**src/rtl/light_hash_stream_if.sv**
```systemverilog
// Beat stream into the hash engine: valid/ready handshake carrying one DATA_W beat.
interface light_hash_stream_if #(
   parameter int unsigned DATA_W = 8
);
   logic              M_valid;
   logic              M_ready;
   logic [DATA_W-1:0] M;

   modport master (output M_valid, output M, input M_ready);
   modport slave  (input M_valid, input M, output M_ready);
endinterface

```
**src/rtl/light_hash_stream.sv**
```systemverilog
// Feistel-based streaming hash: absorbs a length-prefixed byte message, then
// strengthens with the length bytes and holds the digest until the next start.
module light_hash_stream #(
   parameter int unsigned         DATA_W   = 8,
   parameter int unsigned         DIGEST_W = 32,
   parameter int unsigned         ROUNDS   = 4,
   parameter int unsigned         LEN_W    = 64,
   parameter logic [DIGEST_W-1:0] IV       = DIGEST_W'(32'h6A09E667)
) (
   input  logic                clk,
   input  logic                rst_n,
   input  logic                start,
   input  logic [LEN_W-1:0]    input_length,
   light_hash_stream_if.slave  m,
   output logic                busy,
   output logic                hash_ready,
   output logic [DIGEST_W-1:0] digest
);
   localparam int unsigned BYTES   = DATA_W / 8;
   localparam int unsigned LBYTES  = LEN_W / 8;
   localparam int unsigned H       = DIGEST_W / 2;
   localparam int unsigned CNT_MAX = (BYTES > LBYTES) ? BYTES : LBYTES;
   localparam int unsigned CNT_W   = $clog2(CNT_MAX + 1);

   if ((DATA_W % 8) != 0 || DATA_W == 0) begin : g_bad_data_w
      $error("DATA_W must be a non-zero multiple of 8");
   end
   if ((DIGEST_W % 16) != 0 || DIGEST_W == 0) begin : g_bad_digest_w
      $error("DIGEST_W must be a non-zero multiple of 16");
   end
   if ((LEN_W % 8) != 0 || LEN_W == 0) begin : g_bad_len_w
      $error("LEN_W must be a non-zero multiple of 8");
   end
   if (ROUNDS < 1 || ROUNDS > 255) begin : g_bad_rounds
      $error("ROUNDS must be in 1..255");
   end

   typedef enum logic [2:0] {IDLE, ABSORB, ROUND, LENPAD, DONE} state_t;

   state_t              state_q, state_d;
   logic [DIGEST_W-1:0] s_q, s_d, s_rnd, digest_d;
   logic [LEN_W-1:0]    len_q, len_d, bytes_left_q, bytes_left_d;
   logic [DATA_W-1:0]   beat_q, beat_d;
   logic [CNT_W-1:0]    cnt_q, cnt_d, nb_c;
   logic [7:0]          rnd_q, rnd_d, k_c;
   logic                m_ready_q, m_ready_d, busy_d, hash_ready_d;
   logic                last_round_c, last_byte_c;

   // One Feistel round: L' = R, R' = L ^ (rotl(R,3) ^ (R + k replicated))
   function automatic logic [DIGEST_W-1:0] round_f(input logic [DIGEST_W-1:0] s,
                                                   input logic [7:0]          k);
      logic [H-1:0] l, r, f;
      l = s[DIGEST_W-1:H];
      r = s[H-1:0];
      f = {r[H-4:0], r[H-1:H-3]} ^ H'(r + {(H/8){k}});
      return {r, l ^ f};
   endfunction

   // Round datapath: the beat shifts out MSB byte first, the length LSB byte first
   always_comb begin
      k_c          = (state_q == LENPAD) ? len_q[7:0] : beat_q[DATA_W-1 -: 8];
      s_rnd        = round_f(s_q, k_c ^ rnd_q);
      last_round_c = (rnd_q == 8'(ROUNDS - 1));
      last_byte_c  = (cnt_q == CNT_W'(1));
      nb_c         = (bytes_left_q < LEN_W'(BYTES)) ? CNT_W'(bytes_left_q) : CNT_W'(BYTES);
   end

   always_comb begin
      state_d      = state_q;
      s_d          = s_q;
      len_d        = len_q;
      bytes_left_d = bytes_left_q;
      beat_d       = beat_q;
      cnt_d        = cnt_q;
      rnd_d        = rnd_q;
      hash_ready_d = hash_ready;
      digest_d     = digest;
      case (state_q)
         IDLE, DONE: begin
            if (start) begin
               len_d        = input_length;
               bytes_left_d = input_length;
               s_d          = IV;
               rnd_d        = 8'd0;
               hash_ready_d = 1'b0;
               if (input_length != '0) begin
                  state_d = ABSORB;
               end else begin
                  state_d = LENPAD;
                  cnt_d   = CNT_W'(LBYTES);
               end
            end
         end
         ABSORB: begin
            if (m.M_valid) begin
               beat_d       = m.M;
               cnt_d        = nb_c;
               bytes_left_d = bytes_left_q - LEN_W'(nb_c);
               rnd_d        = 8'd0;
               state_d      = ROUND;
            end
         end
         ROUND: begin
            s_d   = s_rnd;
            rnd_d = rnd_q + 8'd1;
            if (last_round_c) begin
               rnd_d  = 8'd0;
               beat_d = beat_q << 8;
               cnt_d  = cnt_q - CNT_W'(1);
               if (last_byte_c) begin
                  if (bytes_left_q != '0) begin
                     state_d = ABSORB;
                  end else begin
                     state_d = LENPAD;
                     cnt_d   = CNT_W'(LBYTES);
                  end
               end
            end
         end
         LENPAD: begin
            s_d   = s_rnd;
            rnd_d = rnd_q + 8'd1;
            if (last_round_c) begin
               rnd_d = 8'd0;
               len_d = len_q >> 8;
               cnt_d = cnt_q - CNT_W'(1);
               if (last_byte_c) begin
                  digest_d     = s_rnd;
                  hash_ready_d = 1'b1;
                  state_d      = DONE;
               end
            end
         end
         default: state_d = IDLE;
      endcase
      m_ready_d = (state_d == ABSORB);
      busy_d    = (state_d == ABSORB) || (state_d == ROUND) || (state_d == LENPAD);
   end

   always_ff @(posedge clk or negedge rst_n) begin
      if (!rst_n) begin
         state_q      <= IDLE;
         s_q          <= IV;
         len_q        <= '0;
         bytes_left_q <= '0;
         beat_q       <= '0;
         cnt_q        <= '0;
         rnd_q        <= '0;
         m_ready_q    <= 1'b0;
         busy         <= 1'b0;
         hash_ready   <= 1'b0;
         digest       <= '0;
      end else begin
         state_q      <= state_d;
         s_q          <= s_d;
         len_q        <= len_d;
         bytes_left_q <= bytes_left_d;
         beat_q       <= beat_d;
         cnt_q        <= cnt_d;
         rnd_q        <= rnd_d;
         m_ready_q    <= m_ready_d;
         busy         <= busy_d;
         hash_ready   <= hash_ready_d;
         digest       <= digest_d;
      end
   end

   assign m.M_ready = m_ready_q;
endmodule
```
**src/flat_wrapper.sv**
```systemverilog
// flat-port wrapper written by rule: the top's interface ports become plain ports
module light_hash_stream_flat 
#(
   parameter int unsigned         DATA_W   = 8,
   parameter int unsigned         DIGEST_W = 32,
   parameter int unsigned         ROUNDS   = 4,
   parameter int unsigned         LEN_W    = 64,
   parameter logic [DIGEST_W-1:0] IV       = DIGEST_W'(32'h6A09E667)
)
  (clk, rst_n, start, input_length, busy, hash_ready, digest, m_M_valid, m_M, m_M_ready);
  light_hash_stream_if #(.DATA_W(DATA_W)) m_i ();
  input  logic clk;
  input  logic rst_n;
  input  logic start;
  input  logic [LEN_W-1:0] input_length;
  output logic busy;
  output logic hash_ready;
  output logic [DIGEST_W-1:0] digest;
  input wire logic [$bits(m_i.M_valid)-1:0] m_M_valid;
  input wire logic [$bits(m_i.M)-1:0] m_M;
  output wire logic [$bits(m_i.M_ready)-1:0] m_M_ready;
  assign m_i.M_valid = m_M_valid;
  assign m_i.M = m_M;
  assign m_M_ready = m_i.M_ready;
  light_hash_stream #(.DATA_W(DATA_W), .DIGEST_W(DIGEST_W), .ROUNDS(ROUNDS), .LEN_W(LEN_W), .IV(IV)) u_core (.clk(clk), .rst_n(rst_n), .start(start), .input_length(input_length), .m(m_i), .busy(busy), .hash_ready(hash_ready), .digest(digest));
endmodule
```
**config.mk**
```make
export PLATFORM = asap7
export DESIGN_NAME = light_hash_stream_flat
export DESIGN_NICKNAME = d
export VERILOG_FILES = /design/src/rtl/light_hash_stream_if.sv /design/src/rtl/light_hash_stream.sv /design/src/flat_wrapper.sv
export SDC_FILE = /design/constraint.sdc
export NUM_CORES = 1
export LEC_CHECK = 0
export BUFFER_PORTS_ARGS = -buffer_cell BUFx2_ASAP7_75t_R
export CORE_ASPECT_RATIO = 1.5
export CORE_MARGIN = 1.5
export CORE_UTILIZATION = 56
export CORNER = BC
export CTS_BUF_LIST = BUFx16f_ASAP7_75t_R
export DETAILED_ROUTE_END_ITERATION = 16
export GPL_TIMING_DRIVEN = 0
export HOLD_SLACK_MARGIN = 10.0
export PLACE_DENSITY = 0.8
export SLEW_MARGIN = 25
export SYNTH_ARGS = -nofsm -noshare
export SYNTH_HDL_FRONTEND = slang
export SYNTH_SLANG_ARGS = --single-unit
```
**constraint.sdc**
```tcl
# times in ps, capacitances in fF
create_clock -name clk -period 360 [get_ports clk]
set_clock_uncertainty 5 [all_clocks]
set_input_delay 54 -clock clk [delete_from_list [all_inputs] [get_ports clk]]
set_output_delay 54 -clock clk [all_outputs]
set_load 5 [all_outputs]
```
==> run_results.csv, run 1 <==
group,metric,value,unit
critical_path,rr_worst_depth,15,
timing,setup_ws,-10.0,ps
routing,drc,0,
power,power_leakage,0.125,uW
hold_path,hold_start,"input_length[60]",
floorplanning,fp-row-count,86,
cells_and_area,layout_common_cells,"232 x BUFx2, 218 x DFFASRHQNx1, 218 x TIEHIx1, 120 x AO21x1, 114 x AOI21x1",
cells_and_area,fill_cells,1900,
routing,viasPerCell,8.30,
floorplanning,die_w,18.7,um
critical_path,worst-setup-path-type,"flip-flop to flip-flop",
global_routing,globalRouteOverflowTotal,0,
hold_path,hp-class,"primary input to flip-flop",
timing,period_share,103,%
yosys,synthDistinctLibCells,43,
global_routing,grt_start_max_net_pins,66,
place,numPortBuffers,110,
yosys,yosys.area.top_type_share,39.8,%
power,pwr-share-seq,26.3,%
floorplanning,core_area,365,um2
timing,max_freq,2700,MHz
cells_and_area,fin_nets,1934,
floorplanning,die-area,498,um2
routing,route.m3.wl,3250,um
critical_path,cp-start-kind,"flip-flop",
cts,cts_tree,"done",
cts,insertion_delay,55,ps
hold_path,hold_depth,2,
routing,routedWlPerCell,2.84,um
yosys,yosys-top-cells-area,"DFFASRHQNx1 40%, AOI21x1 6.4%, AO21x1 5.1%",
cells_and_area,diodes,0,
yosys,syn_avg_cell_area,0.142,um2
cells_and_area,fin_area,241,um2
global_routing,grt_pass1_wl,8490,um
cts,cts.path.max_buffers,3,
place,place_congestion,0.680,
power,vdd_drop_max,0.0152,V
critical_path,r2r_slack,-10,ps
critical_path,critPathArrivalTime,404,ps
yosys,postSynthCellCount,1466,
routing,wl_m2,1510,um
yosys,synth-seq-cells,218,
power,p_sw,3140,uW
timing,period_needed,370,ps
routing,ant_nets,0,
floorplanning,initial_core_util,57.0,%
power,pwr-share-clk,9.6,%
critical_path,worstPathMaxFanout,5,
yosys,seq_area_frac_synth,39.8,%
critical_path,worstPathRequired,394,ps
cts,cts_root_buffer,"BUFx16f",
place,place_hpwl,4520,um
routing,drt_iter0_markers,447,
cells_and_area,drive_above_1_share,31.5,%
timing,grt_setup_unrepaired,"yes",
timing,setup_viol,7,
critical_path,cp-end-kind,"flip-flop",
hold_path,min_to,"u_core.len_q[60]",
critical_path,r2r_end,"u_core.digest[10]",
cts,cts_made_buffers,13,
power,power,7190,uW
job,drv_cap,0,
routing,drt_wl_total,5780,um
timing,finalMaxSlewViolations,0,
cts,cts_sinks,218,
cts,clkTransAtPathRegs,18,ps
power,p_comb_share,64.1,%
routing,top_layer,"M5",
cts,h-tree-depth,1,
cells_and_area,final_common_cell,"BUFx2",
yosys,yosys_warnings,1,
floorplanning,dieHeight,26.6,um
global_routing,track_usage,13.6,%
timing,tightest_slew,171,ps
cells_and_area,area_growth,15.7,%
routing,wl_m4,696,um
floorplanning,io_pins,111,
power,p_int,4060,uW
routing,num_vias,16900,
power,power_density,29900,nW/um2
yosys,async_reset_ff_share,100,%
routing,drt-pass1-iter-count,4,
place,placed_area,232,um2
outcome,status,"finished with violations",
timing,hold_violations,0,
timing,relSlewSlack,46.7,%
yosys,ys.flop_type,"DFFASRHQNx1",
critical_path,r2r_start,"u_core.state_q[0]",
power,netSwitchingFraction,43.6,%
yosys,yosysTopAreaCell,"DFFASRHQNx1",
global_routing,grt_pass1_vias,15000,
yosys,synth_area,208,um2
outcome,violations,"setup timing",
==> metal layers <==
layer / track usage (%) / vias up
M2: 25.6 / 9269
M6: 0 / 0
M1: - / 5851
M4: 2.64 / 217
M5: 5.06 / 0
M7: 0 / -
M3: 32.2 / 1548
==> cell type report <==
| class | instances | area [um2] | area share (%) |
|---|---|---|---|
| plain buffers | 114 | 8.78 | 3.65 |
| clock buffers | 13 | 4.17 | 1.73 |
| clock inverters | 8 | 0.889 | 0.370 |
| inverters | 96 | 4.33 | 1.80 |
| multi-input cells | 1036 | 112 | 46.7 |
| flip-flops and latches | 218 | 82.6 | 34.3 |
| well taps | 172 | 5.02 | 2.08 |
| tie cells | 218 | 9.54 | 3.96 |
| repair buffers | 160 | 13.0 | 5.39 |
==> worst max path at each step <==
stage                            from           endpoint  slack (ps)  cells after the start
finish              u_core.state_q[0]  u_core.digest[10]         -10                     15
global route        u_core.state_q[2]  u_core.digest[10]         -16                     14
CTS                 u_core.state_q[1]  u_core.digest[10]          -4                     14
detailed placement  u_core.state_q[1]     u_core.s_q[14]         -40                     13
global placement                rst_n      u_core.s_q[9]        -115                      1
floorplan           u_core.state_q[0]     u_core.s_q[12]         -13                     15
==> power groups by stage <==
stage | clock, uW | combinational [uW] | sequential, uW
2_1_floorplan | 0 | 3900 | 1840
4_1_cts | 691 | 4540 | 1890
3_5_place_dp | 0 | 4450 | 1910
3_3_place_gp | 0 | 4400 | 1920
6_report | 692 | 4610 | 1890
5_1_grt | 717 | 4730 | 1910
==> logic make-up after synthesis <==
kind of cell | Yosys count | synth area share [%]
XOR/XNOR | 62 | 4.79
adder cells (fa/ha/maj) | 4 | 0.288
buffers and inverters | 211 | 6.27
AND/OR/NAND/NOR | 453 | 20.3
AO/OA/AOI/OAI | 517 | 28.5
other | 1 | 0.0210
flip-flops | 218 | 39.8
==> critical path, stage by stage, from the launching register on <==
cell         delay (ps)
DFFASRHQNx1          44
BUFx6f               17
BUFx6f               14
OA31x2               22
OR3x1                18
AND2x4               18
FAx1                 20
BUFx3                22
OR4x1                25
AND4x1               17
OA211x2              25
OR5x2                47
BUFx3                18
AOI21x1               9
OR3x1                14
OA211x2              19
==> Yosys cell counts, drive strengths merged, types with 39 or more instances <==
cell       number
INV            96
BUF           115
AND2           46
OA211          70
AO32           39
DFFASRHQN     218
OA21           69
AND3           96
OR3            44
AND4           40
NAND2         112
XNOR2          54
AO21          122
AOI21         114
==> per-stage QoR <==
stage | hold WS (ps) | setup WS [ps] | std cells | util [%] | TNS (ps)
floorplan | 23.2 | -13.3 | 1683 | - | -88.9
global placement | 33.2 | -115 | 1965 | 63.2 | -1627
detailed placement | 33.3 | -39.5 | 1968 | 63.5 | -296
CTS | 10.1 | -3.99 | 2029 | 65.8 | -10.5
global route | 10.4 | -16.3 | 2035 | 65.9 | -105
finish | 10.7 | -10.0 | 2035 | 65.9 | -44.4
==> flip-flops by register name, summed over array words and instances, names as in the netlist <==
name,flops
u_core.cnt_q,4
u_core.m.M_ready,1
u_core.len_q,64
u_core.hash_ready,1
u_core.digest,32
u_core.beat_q,8
u_core.s_q,32
u_core.state_q,3
u_core.busy,1
u_core.bytes_left_q,64
u_core.rnd_q,8
==> repair_timing <==
| action | CTS | global route |
|---|---|---|
| endpoints found under the setup margin | 10 | 8 |
| endpoints found under the hold margin | 57 | 2 |
| hold buffers | 19 | 2 |
| pin swaps | 13 | 12 |
| gates resized for setup | 11 | 0 |
| setup buffers | 22 | 4 |
Power figures use the tool's default switching activity.
==> run 2, diff against run 1 <==
--- a/config.mk
+++ b/config.mk
@@ -15,6 +15,7 @@
 export GPL_TIMING_DRIVEN = 0
 export HOLD_SLACK_MARGIN = 10.0
 export PLACE_DENSITY = 0.8
+export SETUP_SLACK_MARGIN = 50.0
 export SLEW_MARGIN = 25
 export SYNTH_ARGS = -nofsm -noshare
 export SYNTH_HDL_FRONTEND = slang
==> run_results.csv, run 2 (same netlist as run 1, synthesis figures left out) <==
group,metric,value,unit
critical_path,cp_cell_sequence,"BUFx6f -> INVx4 -> BUFx6f -> AND4x2 -> OR3x1 -> AND2x4 -> FAx1 -> BUFx3 -> OR4x1 -> AND4x1 -> OA211x2 -> OR5x1 -> BUFx3 -> AOI21x1 -> OR3x1 -> OA211x2",
routing,num_vias,16800,
global_routing,grt_pass1_wl,8460,um
hold_path,hp-class,"primary input to flip-flop",
cts,insertion_delay,54,ps
cts,h-tree-depth,1,
critical_path,crit_path_top_delay_cell,"OR5x1",
floorplanning,io_pins,111,
critical_path,worstPathRequired,395,ps
place,place_congestion,0.688,
critical_path,cp_num_buf_inv,5,
place,numPortBuffers,110,
routing,ant_nets,0,
timing,grt_setup_unrepaired,"yes",
critical_path,cp-end-kind,"flip-flop",
outcome,status,"finished with violations",
floorplanning,die-area,498,um2
cts,cts_tree,"done",
cells_and_area,drive_above_1_share,33.0,%
critical_path,crit_path_max_incr_delay,47,ps
critical_path,worst-setup-path-type,"flip-flop to flip-flop",
critical_path,rr_worst_depth,16,
timing,setup_ws,-18.5,ps
cells_and_area,fin_nets,1955,
critical_path,worstPathMaxFanout,5,
hold_path,hold_depth,2,
timing,hold_violations,0,
timing,setup_viol,8,
routing,routedWlPerCell,2.80,um
cells_and_area,diodes,0,
critical_path,r2r_start,"u_core.state_q[0]",
cts,cts.path.max_buffers,3,
cts,cts_made_buffers,13,
cts,cts_root_buffer,"BUFx16f",
cts,cts_sinks,218,
hold_path,hold_start,"m_M[3]",
floorplanning,fp-row-count,86,
power,power_density,30000,nW/um2
routing,viasPerCell,8.18,
timing,max_freq,2640,MHz
floorplanning,die_w,18.7,um
routing,drc,0,
routing,drt_wl_total,5750,um
critical_path,r2r_slack,-19,ps
outcome,violations,"setup timing",
critical_path,crit_family,"simple AND/OR/NAND/NOR gates",
cells_and_area,layout_common_cells,"218 x DFFASRHQNx1, 218 x TIEHIx1, 215 x BUFx2, 120 x AO21x1, 114 x AOI21x1",
global_routing,globalRouteOverflowTotal,0,
timing,fin_tns_setup,-100,ps
timing,finalMaxSlewViolations,0,
timing,period_needed,379,ps
critical_path,r2r_end,"u_core.digest[10]",
routing,drt_iter0_markers,471,
critical_path,cp-start-kind,"flip-flop",
power,power,7310,uW
cts,clkTransAtPathRegs,15,ps
hold_path,min_to,"u_core.beat_q[3]",
global_routing,grt_start_max_net_pins,79,
place,place_hpwl,4470,um
cells_and_area,area_growth,17.3,%
global_routing,grt_pass1_vias,15100,
job,drv_cap,0,
floorplanning,dieHeight,26.6,um
critical_path,critPathArrivalTime,413,ps
timing,tightest_slew,188,ps
cells_and_area,largest_registers,"u_core.bytes_left_q (64), u_core.len_q (64)",
timing,relSlewSlack,41.4,%
floorplanning,initial_core_util,57.0,%
timing,period_share,105,%
power,vdd_drop_max,0.0128,V
routing,drt-pass1-iter-count,4,
power,power_leakage,0.128,uW
floorplanning,core_area,365,um2
global_routing,track_usage,13.5,%
## run 2: where the power goes
part           leakage [uW]  internal, uW  switching [uW]
combinational        0.0978          2300            2450
clock               0.00465           342             338
sequential           0.0252          1510             369
total                 0.128          4150            3160
## run 2: layout make-up
cell class	instances	area [um2]
fillers	1885	121
repair buffers	180	14.5
flip-flops and latches	218	82.6
inverters	96	4.30
clock inverters	6	0.539
tie cells	218	9.54
well taps	172	5.02
clock buffers	13	4.17
plain buffers	115	9.37
multi-input cells	1036	114
## run 2: how the worst max path moves through the flow
stage,start,to,slack [ps],cells past startpoint
3_3_place_gp,rst_n,u_core.s_q[27],-114,1
3_5_place_dp,u_core.state_q[1],u_core.digest[14],-40,13
4_1_cts,u_core.state_q[0],u_core.digest[10],-12,16
5_1_grt,u_core.state_q[0],u_core.digest[10],-24,16
2_1_floorplan,u_core.state_q[0],u_core.s_q[12],-13,15
6_report,u_core.state_q[0],u_core.digest[10],-19,16
## run 2: stage by stage
stage / cells / util, % / hold slack (ps) / setup WS, ps / area [um2]
5_1_grt: 2054 / 66.8 / 10.0 / -24.0 / 244
3_3_place_gp: 1965 / 63.2 / 33.2 / -114 / 231
2_1_floorplan: 1683 / - / 23.2 / -13.3 / 217
4_1_cts: 2034 / 66.1 / 10.1 / -12.0 / 241
6_report: 2054 / 66.8 / 11.5 / -18.5 / 244
3_5_place_dp: 1967 / 63.4 / 33.1 / -39.7 / 231
## run 2: what timing repair did
item / in CTS / in global routing
pin swaps: 27 / 22
hold endpoints to repair: 60 / 2
setup endpoints to repair: 68 / 99
hold buffers: 19 / 2
setup buffers: 29 / 18
resized for setup: 29 / 23
## run 2: per-layer routing
layer	wire length [um]	vias up	part of all wire (%)	global-route usage, %
M7	5	-	0.087	0.123
M6	4	2	0.070	0
M5	304	4	5.3	4.37
M4	694	188	12	2.22
M3	3250	1505	56	32.4
M2	1490	9208	26	25.7
M1	-	5889	-	-
## run 2: worst reg2reg max path, delay by kind of cell (launching register included)
kind,cells,stage delay [ps]
fa+ha+maj,1,21
buf+inv,5,80
flops,1,43
compound gates,3,55
simple gates,7,162
